===== config.mk =====
export PLATFORM = asap7
export DESIGN_NAME = mem_arbiter
export DESIGN_NICKNAME = d
export VERILOG_FILES = /design/src/rtl/mem_arbiter_pkg.sv /design/src/rtl/mem_rr_arb.sv /design/src/rtl/mem_arbiter.sv
export SDC_FILE = /design/constraint.sdc
export NUM_CORES = 1
export LEC_CHECK = 0
export ABC_AREA = 1
export BUFFER_PORTS_ARGS = -buffer_cell BUFx2_ASAP7_75t_R
export CELL_PAD_IN_SITES_DETAIL_PLACEMENT = 0
export CELL_PAD_IN_SITES_GLOBAL_PLACEMENT = 2
export CORE_ASPECT_RATIO = 1.75
export CORE_UTILIZATION = 19
export CORNER = TC
export CTS_CLUSTER_SIZE = 16
export DETAILED_ROUTE_END_ITERATION = 8
export PLACE_DENSITY = 0.92
export SKIP_CTS_REPAIR_TIMING = 1
export SLEW_MARGIN = 20
export SYNTH_ARGS = -nofsm -noshare
export SYNTH_HDL_FRONTEND = slang
export SYNTH_HIERARCHICAL = 1
export SYNTH_MINIMUM_KEEP_SIZE = 0
export SYNTH_SLANG_ARGS = --single-unit

===== constraint.sdc =====
# times in ps, capacitances in fF
create_clock -name i_clk -period 400 [get_ports i_clk]
set_input_delay 80 -clock i_clk [delete_from_list [all_inputs] [get_ports i_clk]]
set_output_delay 80 -clock i_clk [all_outputs]
set_load 3 [all_outputs]

===== src/rtl/mem_arbiter_pkg.sv =====
// Shared definitions for the instruction/data memory arbiter: width codes,
// requester IDs and the outstanding-read FSM encoding.
package mem_arbiter_pkg;

  // funct3-style access width codes
  localparam logic [2:0] W_B  = 3'b000;
  localparam logic [2:0] W_H  = 3'b001;
  localparam logic [2:0] W_W  = 3'b010;
  localparam logic [2:0] W_BU = 3'b100;
  localparam logic [2:0] W_HU = 3'b101;

  // Requester IDs, also the bit positions in the one-hot grant vector
  localparam logic RQ_IF = 1'b0;
  localparam logic RQ_LS = 1'b1;

  typedef enum logic [1:0] {
    StIdle  = 2'd0,
    StRspIf = 2'd1,
    StRspLs = 2'd2
  } state_e;

endpackage


===== src/rtl/mem_rr_arb.sv =====
// Two-way round-robin arbiter (IF vs LS) with optional fixed LS priority.
// Produces a one-hot grant; the preference pointer flips only on a conflict.
module mem_rr_arb
  import mem_arbiter_pkg::*;
#(
  parameter int unsigned LsPrio = 0
) (
  input  logic       clk_i,
  input  logic       rst_i,
  input  logic [1:0] req_i,
  output logic [1:0] gnt_o
);

  logic ptr_q, ptr_d;
  logic win;
  logic conflict;

  always_comb begin
    conflict = &req_i;
    win      = req_i[RQ_LS] ? RQ_LS : RQ_IF;
    if (conflict) begin
      win = (LsPrio != 0) ? RQ_LS : ptr_q;
    end
    gnt_o = 2'b00;
    if (|req_i) begin
      gnt_o[win] = 1'b1;
    end
    // The loser of a conflict becomes the preferred side next time
    ptr_d = conflict ? ~win : ptr_q;
  end

  always_ff @(posedge clk_i or posedge rst_i) begin
    if (rst_i) begin
      ptr_q <= RQ_IF;
    end else begin
      ptr_q <= ptr_d;
    end
  end

endmodule


===== src/rtl/mem_arbiter.sv =====
// Shares a single-port memory between instruction fetch and the load/store unit,
// returns registered read data to the issuing side and counts contention cycles.
module mem_arbiter
  import mem_arbiter_pkg::*;
#(
  parameter int unsigned AW      = 32,
  parameter int unsigned DW      = 32,
  parameter int unsigned LS_PRIO = 0,
  parameter int unsigned CW      = 16
) (
  input  logic          i_clk,
  input  logic          i_rst,
  input  logic          i_if_req,
  input  logic [AW-1:0] i_if_addr,
  output logic          o_if_gnt,
  output logic          o_if_rvalid,
  output logic [DW-1:0] o_if_rdata,
  input  logic          i_ls_req,
  input  logic          i_ls_we,
  input  logic [2:0]    i_ls_width,
  input  logic [AW-1:0] i_ls_addr,
  input  logic [DW-1:0] i_ls_wdata,
  output logic          o_ls_gnt,
  output logic          o_ls_rvalid,
  output logic [DW-1:0] o_ls_rdata,
  output logic [AW-1:0] o_mem_addr,
  output logic [2:0]    o_mem_width,
  output logic          o_mem_we,
  output logic [DW-1:0] o_mem_data,
  input  logic [DW-1:0] i_mem_rdata,
  output logic [CW-1:0] o_conflicts
);

  logic [1:0]    req;
  logic [1:0]    gnt;
  state_e        state_q, state_d;
  logic [CW-1:0] cnt_q, cnt_d;

  // Requests are masked during reset so no grant or write escapes it
  assign req = {i_ls_req, i_if_req} & {2{~i_rst}};

  mem_rr_arb #(
    .LsPrio (LS_PRIO)
  ) u_arb (
    .clk_i (i_clk),
    .rst_i (i_rst),
    .req_i (req),
    .gnt_o (gnt)
  );

  assign o_if_gnt = gnt[RQ_IF];
  assign o_ls_gnt = gnt[RQ_LS];

  always_comb begin
    o_mem_addr  = '0;
    o_mem_width = W_W;
    o_mem_we    = 1'b0;
    o_mem_data  = '0;
    if (gnt[RQ_LS]) begin
      o_mem_addr  = i_ls_addr;
      o_mem_width = i_ls_width;
      o_mem_we    = i_ls_we;
      o_mem_data  = i_ls_wdata;
    end else if (gnt[RQ_IF]) begin
      o_mem_addr  = i_if_addr;
    end
  end

  always_comb begin
    state_d = StIdle;
    if (gnt[RQ_IF]) begin
      state_d = StRspIf;
    end else if (gnt[RQ_LS] && !i_ls_we) begin
      state_d = StRspLs;
    end

    cnt_d = cnt_q;
    if (i_if_req && i_ls_req && (cnt_q != {CW{1'b1}})) begin
      cnt_d = cnt_q + CW'(1);
    end
  end

  always_ff @(posedge i_clk or posedge i_rst) begin
    if (i_rst) begin
      state_q <= StIdle;
      cnt_q   <= '0;
    end else begin
      state_q <= state_d;
      cnt_q   <= cnt_d;
    end
  end

  assign o_if_rvalid = (state_q == StRspIf);
  assign o_ls_rvalid = (state_q == StRspLs);
  assign o_if_rdata  = o_if_rvalid ? i_mem_rdata : '0;
  assign o_ls_rdata  = o_ls_rvalid ? i_mem_rdata : '0;
  assign o_conflicts = cnt_q;

endmodule


# --- Word level (Yosys, flattened, before mapping) ---
# Index checks and enable logic that the tools add are counted.
totals:
  wordCells: 33
  register_bits: 19
  output_inout_bits: 152
  in_bits: 136
  romBits: 0
  memories: 0
  mem_bits_rw: 0
  latchBits: 0
classes:
  addsub: 1
  n_mul: 0
  bitwise_logic: 3
  reduce_logical: 7
  div_mod_pow: 0
  order_cmp: 2
  mux: 14
  eq_ne: 3
  shifts: 0
ops:
  columns: ["cell", "n"]
  rows:
  - ["32-bit 2-to-1 mux", 5]
  - ["16-bit by 1-bit adder with 16-bit output, second input constant", 1]
  - ["16-bit inequality test, second input constant", 1]
  - ["2-bit 2-to-1 mux", 3]
  - ["1-bit logical AND", 4]
  - ["1-bit 2-to-1 mux", 4]
  - ["3-bit 2-to-1 mux", 1]
  - ["2-bit bitwise AND", 1]
  - ["2-bit by 1-bit equality test with 1-bit output, second input constant", 1]
  - ["2-bit equality test, second input constant", 1]
  - ["1-bit by 2-bit < comparator with 1-bit output, second input constant", 1]
  - ["1-bit NOT", 2]
  - ["2-bit AND reduction", 1]
  - ["2-bit OR reduction", 1]
  - ["1-bit demux with 1-bit select", 1]
  - ["1-bit greater-or-equal comparator, second input constant", 1]
  - ["1-bit zero test", 1]

# --- Depth between registers and ports, before layout ---
# Gate-level depths: netlist of run 1.
depth:
  word_depth: 12
  ltp_mapped: 8
  ltp_nobuf: 7

# --- By module ---
# Netlist of run 1, hierarchy kept.
by_module_without_submodules:
  columns: ["module", "area_per_inst_um2", "cells_per_inst", "n_inst", "seq_area_each_um2"]
  rows:
  - ["mem_arbiter", 33.986, 302, 1, 6.823]
  - ["mem_rr_arb", 1.225, 10, 1, 0.379]

# --- Least setup slack after synthesis of run 1 ---
# Ideal clock, no wire load.
synth_path:
  path_type: "input-to-output"
  startpoint: "input port i_rst"
  endpoint: "output port o_mem_addr[10]"
  setup_slack_ps: -17.4
  t_required_ps: 320.0
  arrival_time_ps: 337.4
  path_buffers: 1
  stages: 7
  cell_sequence: "INVx1 > AND2x2 > INVx2 > AOI21x1 > NOR2x1 > BUFx2 > AO22x1"
synth_lines:
  columns: ["item", "line", "rtl"]
  rows:
  - ["from (decl)", "mem_arbiter.sv:12", "input logic i_rst,"]
  - ["1-bit NOT (*)", "mem_arbiter.sv:40", "assign req = {i_ls_req, i_if_req} & {2{~i_rst}};"]
  - ["2-bit bitwise AND (*)", "mem_arbiter.sv:40", null]
  - ["via req[1]", "mem_arbiter.sv:34", "logic [1:0] req;"]
  - ["1-bit 2-to-1 mux or 2-bit AND reduction (tied branches)", "mem_rr_arb.sv:20, mem_rr_arb.sv:19", null]
  - ["1-bit 2-to-1 mux", "mem_rr_arb.sv:21", "if (conflict) begin"]
  - ["1-bit by 2-bit < comparator with 1-bit output (implied by the code) or 1-bit greater-or-equal comparator (tied branches)", "mem_rr_arb.sv:26", "gnt_o[win] = 1'b1;"]
  - ["1-bit logical AND (implied by the code)", "mem_rr_arb.sv:26", null]
  - ["1-bit 2-to-1 mux (implied by the code)", "mem_rr_arb.sv:26", null]
  - ["1-bit demux with 1-bit select", "mem_rr_arb.sv:26", null]
  - ["2-bit 2-to-1 mux (*)", "mem_rr_arb.sv:25", "if (|req_i) begin"]
  - ["via o_ls_gnt", "mem_arbiter.sv:23", "output logic o_ls_gnt,"]
  - ["32-bit 2-to-1 mux (*)", "mem_arbiter.sv:59", "if (gnt[RQ_LS]) begin"]
  - ["to (decl)", "mem_arbiter.sv:26", "output logic [AW-1:0] o_mem_addr,"]
# Mark *: on every way through the listed nets, which the timed path passes. The rest lies on a longest branch.

# --- Worst setup path after layout of run 1 ---
layout_path:
  startpoint: "input port i_rst"
  endpoint: "output port o_mem_addr[2]"
layout_between:
  elab_chain_cells: 11
layout_rtl:
  columns: ["item", "line", "rtl"]
  rows:
  - ["1-bit NOT (*)", "mem_arbiter.sv:40", null]
  - ["2-bit bitwise AND (*)", "mem_arbiter.sv:40", null]
  - ["via req[1]", "mem_arbiter.sv:34", null]
  - ["1-bit 2-to-1 mux or 2-bit AND reduction (tied branches)", "mem_rr_arb.sv:20, mem_rr_arb.sv:19", null]
  - ["1-bit 2-to-1 mux", "mem_rr_arb.sv:21", null]
  - ["1-bit by 2-bit < comparator with 1-bit output (implied by the code) or 1-bit greater-or-equal comparator (tied branches)", "mem_rr_arb.sv:26", null]
  - ["1-bit logical AND (implied by the code)", "mem_rr_arb.sv:26", null]
  - ["1-bit 2-to-1 mux (implied by the code)", "mem_rr_arb.sv:26", null]
  - ["1-bit demux with 1-bit select", "mem_rr_arb.sv:26", null]
  - ["2-bit 2-to-1 mux (*)", "mem_rr_arb.sv:25", null]
  - ["32-bit 2-to-1 mux", "mem_arbiter.sv:64", "end else if (gnt[RQ_IF]) begin"]
  - ["32-bit 2-to-1 mux (*)", "mem_arbiter.sv:59", null]
# Marked as above.

==> impl_metrics.tcl, run 1 <==
set metrics [dict create \
    cts_buffers 3 \
    clkTransAtPathRegs_ps 21 \
    p_leak_nw 52.8 \
    layout-drive-gt1-share 0.609 \
    fin_worst_skew_ps 3.81 \
    worstMarginPinSlew_ps 99.3 \
    worst-setup-path-type "primary input to output pin" \
    clockRootBuffer "BUFx4" \
    wire_per_inst_microns 2.00 \
    startpoint_type "primary input" \
    ios 288 \
    status "finished clean" \
    drt-pass1-iter-count 4 \
    final_core_util 0.329 \
    fp.dieH_microns 20.0 \
    rsz0062_at_grt "false" \
    wl_m3_microns 675 \
    critical_path.top_delay_family "buffers and inverters" \
    drv_cap 0 \
    crit_path_end_kind "output pin" \
    period_share 0.973 \
    yosysWarnings 33 \
    hold_viol_final 0 \
    final.setup.tns_ps 0 \
    routed_wl_mm 1.47 \
    die_width_microns 12.3 \
    ys_ff_latch 19 \
    crit_chain "BUFx2 -> INVx2 -> AND2x2 -> INVx2 -> OA21x2 -> INVx1 -> NOR2x1 -> BUFx4f -> AO22x1 -> BUFx2" \
    setup_slack_ps 10.7 \
    avgViaCountPerCell 5.57 \
    globalRouteOverflowTotal 0 \
    slowest_delay_ps 38 \
    grtUsageTotal 0.0680 \
    nets 741 \
    peakVddDrop_uv 1270 \
    cp.required_ps 320 \
    drt_iter0_drc 58 \
    hp-class "primary input to async pin" \
    layout-area-overhead-vs-synth_pct 70.6 \
    yosysSeqAreaShare 0.205 \
    synth_cells 312 \
    grt_max_degree 59 \
    h-tree-depth 1 \
    core_sq_um 183 \
    crit_path_top_delay_cell "AO22x1" \
    postRouteAntennaNets 0 \
    synth.distinct_cells 23 \
    setup_viol 0 \
    dp_hpwl_mm 1.31 \
    route.m4.wl_microns 221 \
    cts_tree "built" \
    num_antenna_cells 0 \
    cp_max_fo 32 \
    finish.instance_area_sq_um 60.1 \
    grt_pass1_vias 4080 \
    num_rows 66 \
    post-place-ws_ps 10.3 \
    clock_path_buffers 2 \
    clkSinkCount 19 \
    relSlewSlack 0.690 \
    power_uw 303 \
    fp.dieArea_sq_um 246 \
    initial_core_util 0.193 \
    wl_m2_microns 416 \
    grt_pass1_wl_mm 2.19 \
    post_dp_cell_area_sq_um 59.5 \
    drv_slew 0 \
    cp.arrival_ps 309 \
    route.vias.total 4098 \
    insertion_delay_ps 53 \
    fmax_ghz 2.57 \
    gp_congestion 0.590 \
    numPortBuffers 287 \
    drc 0 \
    period_minus_slack_ps 389 \
    pwr_density_cell_nw_per_um2 5040 \
    worst-path-buf-inv 6 \
    synth_area_per_cell_sq_um 0.113 \
    netlist_area_sq_um 35.2 \
]
==> layer usage <==
metal	global-route usage	share of wire	up-vias
M1	-	-	1598
M2	0.114	0.28	1984
M3	0.140	0.46	371
M4	0.0384	0.15	143
M5	0.0408	0.11	2
M6	0	0	0
M7	0	0	-
==> layout make-up <==
type / instances / area, sq um
Clock buffer: 4 / 0.510
Fill cell: 916 / 123
Sequential cell: 19 / 7.20
Multi-Input combinational cell: 236 / 24.5
Inverter: 30 / 1.39
Tie cell: 19 / 0.831
Timing Repair Buffer: 296 / 21.8
Tap cell: 132 / 3.85
==> worst paths after layout <==
kind,start,to,slack [ps],cells past startpoint
min,i_rst,u_arb/ptr_q,25,2
max in group asynchronous,i_rst,o_conflicts[13],321,3
max reg2reg,o_conflicts[1],o_conflicts[5],93,7
max,i_rst,o_mem_addr[2],11,10
min in group i_clk,i_ls_we,state_q[1],49,3
min reg2reg,o_conflicts[15],o_conflicts[15],61,1
==> layout by cell type (no fill, tap or decap) <==
master       Yosys  routed
NOR2x2           5       5
BUFx6f           3       1
NOR3x1           4       4
XOR2x2           9       9
OA21x2           1       1
AND3x1          66      66
NAND2x2          6       6
DFFASRHQNx1     19      19
BUFx4            0       3
AND4x1           1       1
NOR2x1          23      23
AO22x1          32      32
TIEHIx1          2      19
AND2x2          42      42
INVx2            2       3
NAND2x1         25      25
XOR2x1           1       1
BUFx2           22     287
AOI21x1          5       5
OR2x2            1       1
NAND3x1          4       4
BUFx4f           0       1
BUFx10           0       1
INVx1           27      26
OAI21x1         11      11
INVx3            1       1
BUFx3            0       7
==> where the power goes <==
group	switching (mW)	internal, mW	leakage, nW	total (mW)
Clock	0.0182	0.0240	0.665	0.0423
Combinational	0.0952	0.0820	49.1	0.177
Sequential	0.0221	0.0613	3.09	0.0834
==> worst reg2reg max path: stages (launching register included) <==
cell and delay (ps):
DFFASRHQNx1 88, NOR2x2 29, NAND2x2 32, NOR2x2 21
AOI21x1 50, BUFx3 42, AOI21x1 16, NOR2x2 12
==> registers in the layout, indices dropped and copies added (netlist names) <==
name and count:
o_conflicts 16, state_q 2, u_arb/ptr_q 1
==> synthesized netlist by cell type <==
| library cell | instances | area, sq um |
|---|---|---|
| NOR2x2 | 5 | 0.729 |
| AND3x1 | 66 | 5.77 |
| NOR2x1 | 23 | 2.01 |
| OR2x2 | 1 | 0.0875 |
| DFFASRHQNx1 | 19 | 7.20 |
| AND4x1 | 1 | 0.102 |
| TIEHIx1 | 2 | 0.0875 |
| INVx2 | 2 | 0.117 |
| AO22x1 | 32 | 4.20 |
| BUFx6f | 3 | 0.437 |
| XOR2x1 | 1 | 0.175 |
| OA21x2 | 1 | 0.102 |
| BUFx2 | 22 | 1.60 |
| INVx3 | 1 | 0.0729 |
| NAND2x1 | 25 | 2.19 |
| INVx1 | 27 | 1.18 |
| XOR2x2 | 9 | 1.44 |
| NAND2x2 | 6 | 0.875 |
| NOR3x1 | 4 | 0.642 |
| AOI21x1 | 5 | 0.583 |
| OAI21x1 | 11 | 1.28 |
| NAND3x1 | 4 | 0.642 |
| AND2x2 | 42 | 3.67 |
==> through the flow <==
step	cells	hold slack [ps]
final	736	24.8
after global routing	736	23.4
after CTS	736	24.0
after detailed placement	732	62.0
after global placement	732	60.4
after floorplan	329	58.0
==> kinds of logic after synthesis <==
group | Yosys count | share of synthesized area
AO/OA/AOI/OAI | 49 | 0.175
other | 2 | 0.00248
flip-flops | 19 | 0.205
XOR/XNOR | 10 | 0.0460
buffers and inverters | 55 | 0.0969
AND/OR/NAND/NOR | 177 | 0.475
No activity file was read; power rests on OpenSTA's default activity.
==> run 2: changes to the inputs <==
--- a/config.mk
+++ b/config.mk
@@ -15,7 +15,6 @@
 export CTS_CLUSTER_SIZE = 16
 export DETAILED_ROUTE_END_ITERATION = 8
 export PLACE_DENSITY = 0.92
-export SKIP_CTS_REPAIR_TIMING = 1
 export SLEW_MARGIN = 20
 export SYNTH_ARGS = -nofsm -noshare
 export SYNTH_HDL_FRONTEND = slang
==> constraint.sdc (replaced) <==
# times in ps, capacitances in fF
create_clock -name i_clk -period 370 [get_ports i_clk]
set_input_delay 74 -clock i_clk [delete_from_list [all_inputs] [get_ports i_clk]]
set_output_delay 74 -clock i_clk [all_outputs]
set_load 3 [all_outputs]
==> run 2 against run 1 <==
  * Via count about the same
  * Sequential share of layout area decreased by 0.18 points
  * Core utilization increased by 0.50 points
  * Design area increased by 1.5%
  * Final cell count increased by 0.95%
  * Critical path depth unchanged
  * Die area unchanged
  * Sequential power increased by 3.6%
  * Critical endpoint is now o_mem_addr[10]
==> impl_metrics.tcl, run 2 (synthesized netlist as in run 1, its figures left out) <==
set metrics [dict create \
    routed_wl_mm 1.50 \
    numPortBuffers 287 \
    grt_pass1_wl_mm 2.22 \
    pwr_density_cell_nw_per_um2 5500 \
    worstMarginPinSlew_ps 100 \
    globalRouteOverflowTotal 0 \
    fin_worst_skew_ps 3.59 \
    setup_viol 0 \
    grt_pass1_vias 4208 \
    peakVddDrop_uv 1290 \
    gp_congestion 0.589 \
    drv_slew 0 \
    place_inst 734 \
    clock_path_buffers 2 \
    reg2reg_slack_ps 64 \
    worst-setup-path-type "primary input to output pin" \
    p_switching_uw 148 \
    crit_path_end_kind "output pin" \
    cts_tree "built" \
    relSlewSlack 0.686 \
    grt_max_degree 59 \
    swShare 0.442 \
    startpoint_type "primary input" \
    initial_core_util 0.193 \
    power_uw 336 \
    nets 748 \
    fp.dieH_microns 20.0 \
    rsz0062_at_grt "false" \
    layout-area-overhead-vs-synth_pct 73.2 \
    cts_buffers 3 \
    p_comb_frac 0.606 \
    p_clk_frac 0.137 \
    cp.arrival_ps 281 \
    drv_cap 0 \
    period_share 0.961 \
    final_cell_mix "BUFx2 (287), AND3x1 (66), AND2x2 (41)" \
    ios 288 \
    num_antenna_cells 0 \
    num_rows 66 \
    p_leak_nw 54.4 \
    avgViaCountPerCell 5.52 \
    final_cells 743 \
    wire_per_inst_microns 2.01 \
    h-tree-depth 1 \
    postRouteAntennaNets 0 \
    post-place-ws_ps 4.20 \
    fp.dieArea_sq_um 246 \
    largest_reg_flops 16 \
    clockRootBuffer "BUFx4" \
    fillers 912 \
    fmax_ghz 2.81 \
    clkSinkCount 19 \
    route.vias.total 4099 \
    cp.required_ps 296 \
    hp-class "primary input to async pin" \
    core_sq_um 183 \
    clkTransAtPathRegs_ps 21 \
    internal_power_uw 187 \
    insertion_delay_ps 53 \
    dp_hpwl_mm 1.33 \
    status "finished clean" \
    drt-pass1-iter-count 2 \
    hold_viol_final 0 \
    seq_power_share 0.257 \
    drt_iter0_drc 37 \
    cp_max_fo 8 \
    layout-drive-gt1-share 0.620 \
    grtUsageTotal 0.0692 \
    period_minus_slack_ps 355 \
    die_width_microns 12.3 \
    final.setup.tns_ps 0 \
    final_common_cell "BUFx2" \
    drc 0 \
    setup_slack_ps 14.5 \
    whs_ps 18.5 \
]
run 2: cell count changes in the layout (fill, tap and decap cells not counted), sizes merged:
cell	change
BUF	+7
run 2: layout make-up:
type,count,area [sq um],share of cell area
Clock buffer,4,0.510,0.00837
Tap cell,132,3.85,0.0631
Timing Repair Buffer,303,22.6,0.370
Sequential cell,19,7.20,0.118
Inverter,30,1.40,0.0229
Multi-Input combinational cell,236,24.7,0.404
Tie cell,19,0.831,0.0136
run 2: worst paths after layout:
path | from | to | cells after the start
min in group i_clk | i_ls_we | state_q[1] | 3
worst min-delay path | i_rst | u_arb/ptr_q | 2
max in group asynchronous | i_rst | o_conflicts[13] | 3
worst min register to register | o_conflicts[15] | o_conflicts[15] | 1
worst max-delay path | i_rst | o_mem_addr[10] | 10
worst max register to register | o_conflicts[1] | o_conflicts[5] | 7
run 2: repair_timing:
action / in CTS / in global routing
endpoints found under the hold margin: 0 / 0
setup buffers: 0 / 2
hold buffers: 0 / 0
gates resized for setup: 0 / 12
setup endpoints to repair: 0 / 32
run 2: per-stage QoR:
step | area [sq um] | util
floorplan | 36.0 | -
global placement | 59.8 | 0.327
detailed placement | 59.8 | 0.327
CTS | 60.3 | 0.330
global route | 61.0 | 0.334
finish | 61.0 | 0.334
run 2: worst max-delay path, stage by stage:
cell and delay [ps]:
BUFx2 18, INVx2 14, AND2x4 24, INVx2 9, OA21x2 28, INVx2 13, NOR2x2 18, BUFx6f 26
AO22x1 28, BUFx2 25
run 2: power groups by stage:
| stage | clock (mW) | combinational [mW] | sequential [mW] |
|---|---|---|---|
| 2_1_floorplan | 0 | 0.134 | 0.0853 |
| 5_1_grt | 0.0484 | 0.213 | 0.0877 |
| 3_3_place_gp | 0 | 0.199 | 0.0882 |
| 3_5_place_dp | 0 | 0.199 | 0.0888 |
| 6_report | 0.0460 | 0.203 | 0.0864 |
| 4_1_cts | 0.0469 | 0.200 | 0.0873 |
run 2: layer usage:
metal	wire, microns	GRT usage
M2	433	0.115
M5	152	0.0392
M3	685	0.145
M7	0	0
M4	225	0.0386
M6	0	0
==> run 3: changes to the inputs <==
--- a/config.mk
+++ b/config.mk
@@ -10,14 +10,12 @@
 export CELL_PAD_IN_SITES_DETAIL_PLACEMENT = 0
 export CELL_PAD_IN_SITES_GLOBAL_PLACEMENT = 2
 export CORE_ASPECT_RATIO = 1.75
-export CORE_UTILIZATION = 19
+export CORE_UTILIZATION = 18
 export CORNER = TC
 export CTS_CLUSTER_SIZE = 16
 export DETAILED_ROUTE_END_ITERATION = 8
-export PLACE_DENSITY = 0.92
+export PLACE_DENSITY = 0.9
 export SLEW_MARGIN = 20
 export SYNTH_ARGS = -nofsm -noshare
 export SYNTH_HDL_FRONTEND = slang
-export SYNTH_HIERARCHICAL = 1
-export SYNTH_MINIMUM_KEEP_SIZE = 0
 export SYNTH_SLANG_ARGS = --single-unit
==> run 3 against run 2 <==
  * Critical path depth shrank 5
  * Setup slack gained 4.3 ps
  * Design area shrank 4.0%
  * Register-to-register slack gained 17 ps
  * Largest cell class unchanged
==> impl_metrics.tcl, run 3 <==
set metrics [dict create \
    insertion_delay_ps 52 \
    final.setup.tns_ps 0 \
    pwr_density_cell_nw_per_um2 6600 \
    drv_slew 0 \
    route.vias.total 4046 \
    dp_hpwl_mm 1.29 \
    power_uw 387 \
    num_antenna_cells 0 \
    numPortBuffers 287 \
    hp-class "primary input to register" \
    postCtsSetupBuffers 0 \
    period_share 0.949 \
    wl_m3_microns 641 \
    synth.area.top_cells "DFFASRHQNx1 (21%), AND3x1 (17%), AO22x1 (12%)" \
    globalRouteOverflowTotal 0 \
    setup_viol 0 \
    p_leak_nw 51.6 \
    route.m4.wl_microns 241 \
    clkTransAtPathRegs_ps 22 \
    yosysWarnings 1 \
    grt_max_degree 41 \
    largest_reg_flops 16 \
    period_minus_slack_ps 351 \
    drc 0 \
    synth.distinct_cells 25 \
    cts_tree "built" \
    clock_path_buffers 2 \
    cts_buffers 3 \
    crit_path_end_kind "output pin" \
    rsz0062_at_grt "false" \
    core_sq_um 183 \
    worstMarginPinSlew_ps 101 \
    relSlewSlack 0.684 \
    routed_wl_mm 1.48 \
    fp.dieArea_sq_um 248 \
    initial_core_util 0.184 \
    finish.instance_area_sq_um 58.6 \
    slowest_delay_ps 70 \
    yosysTopAreaCell "DFFASRHQNx1" \
    yosysSeqAreaShare 0.214 \
    final_common_cell "BUFx2" \
    synth.most_common_cell "AND3x1" \
    status "finished clean" \
    hold_viol_final 0 \
    worst-setup-path-type "register to output pin" \
    postSynth.asyncResetShare 1.00 \
    ys_ff_latch 19 \
    clkSinkCount 19 \
    fillers 909 \
    layout-drive-gt1-share 0.611 \
    drv_cap 0 \
    grtUsageTotal 0.0677 \
    synth_cells 296 \
    netlist_top_cells_count "AND3x1 (66), AND2x2 (38), AO22x1 (32)" \
    holdBufCountCts 0 \
    cp.arrival_ps 277 \
    drt_iter0_drc 75 \
    avgViaCountPerCell 5.61 \
    fp.dieH_microns 20.1 \
    post_cts_resize_count 0 \
    num_rows 66 \
    wire_per_inst_microns 2.05 \
    ys.flop_type "DFFASRHQNx1" \
    layout-area-overhead-vs-synth_pct 74.1 \
    startpoint_type "register" \
    h-tree-depth 1 \
    cp_max_fo 30 \
    cp.required_ps 296 \
    final_cell_mix "BUFx2 (288), AND3x1 (66), AND2x2 (38)" \
    fin_worst_skew_ps 2.28 \
    die_width_microns 12.3 \
    synth_top_area_share 0.214 \
    drt-pass1-iter-count 3 \
    nets 726 \
    synth_area_per_cell_sq_um 0.114 \
    crit_path_top_delay_cell "DFFASRHQNx1" \
    wl_m2_microns 437 \
    final_core_util 0.320 \
    netlist_area_sq_um 33.6 \
    peakVddDrop_uv 1370 \
    gp_congestion 0.832 \
    post_dp_cell_area_sq_um 58.2 \
    grt_pass1_wl_mm 2.16 \
    clockRootBuffer "BUFx4" \
    grt_pass1_vias 3993 \
    ios 288 \
    whs_ps 46.6 \
    fmax_ghz 2.85 \
    crit_chain "INVx1 -> OA211x2 -> BUFx3 -> AO22x1 -> BUFx2" \
    postRouteAntennaNets 0 \
]
-- run 3: changes by cell type after synthesis, moves of 2 or more --
cell,before,now
INVx1,27,25
AND2x2,42,38
NAND2x2,6,2
OA211x2,0,2
NOR2x1,23,20
OAI21x1,11,6
BUFx6f,3,0
AOI21x1,5,7
-- run 3: metrics by stage --
step                setup WS, ps  std cells
finish                      18.8        721
global route                11.3        721
CTS                         23.7        721
detailed placement          51.4        717
global placement            58.3        717
floorplan                   7.86        314
-- run 3: cell families (layout without fill, tap and decap cells) --
| kind of cell | Yosys count | after routing | synth area share |
|---|---|---|---|
| flip-flops | 19 | 19 | 0.214 |
| other | 1 | 19 | 0.00130 |
| buffers and inverters | 51 | 326 | 0.0889 |
| AO/OA/AOI/OAI | 51 | 51 | 0.194 |
| AND/OR/NAND/NOR | 164 | 164 | 0.454 |
| XOR/XNOR | 10 | 10 | 0.0477 |
-- run 3: layer usage --
metal	share of wire	global-route usage
M5	0.11	0.0385
M6	0	0
M7	0	0
M4	0.16	0.0352
M2	0.30	0.130
M3	0.43	0.130
-- run 3: layout make-up --
class,count,area [sq um],area share
Clock buffer,4,0.379,0.00647
Inverter,28,1.31,0.0224
Multi-Input combinational cell,225,23.4,0.400
Sequential cell,19,7.20,0.123
Tap cell,132,3.85,0.0657
Tie cell,19,0.831,0.0142
Timing Repair Buffer,294,21.6,0.369
-- run 3: final timing paths --
kind	startpoint	end	slack, ps	depth (start not counted)
setup reg to reg	o_conflicts[8]	o_conflicts[14]	81	7
setup / recovery	u_arb.ptr_q	o_mem_addr[24]	19	5
max in group asynchronous	i_rst	o_conflicts[13]	295	3
hold / removal	i_ls_we	state_q[1]	47	3
hold reg to reg	o_conflicts[8]	o_conflicts[8]	71	1
min in group asynchronous	i_rst	o_conflicts[0]	51	3
-- run 3: report_power, final --
group | switching [mW] | internal [mW]
Clock | 0.0196 | 0.0174
Sequential | 0.0239 | 0.0725
Combinational | 0.143 | 0.110
-- run 3: worst max-delay path, delay by kind of cell (launching register included) --
family	cells	cell delay [ps]
buffers and inverters	3	74
DFF	1	70
AOI/OAI and AO/OA	2	74
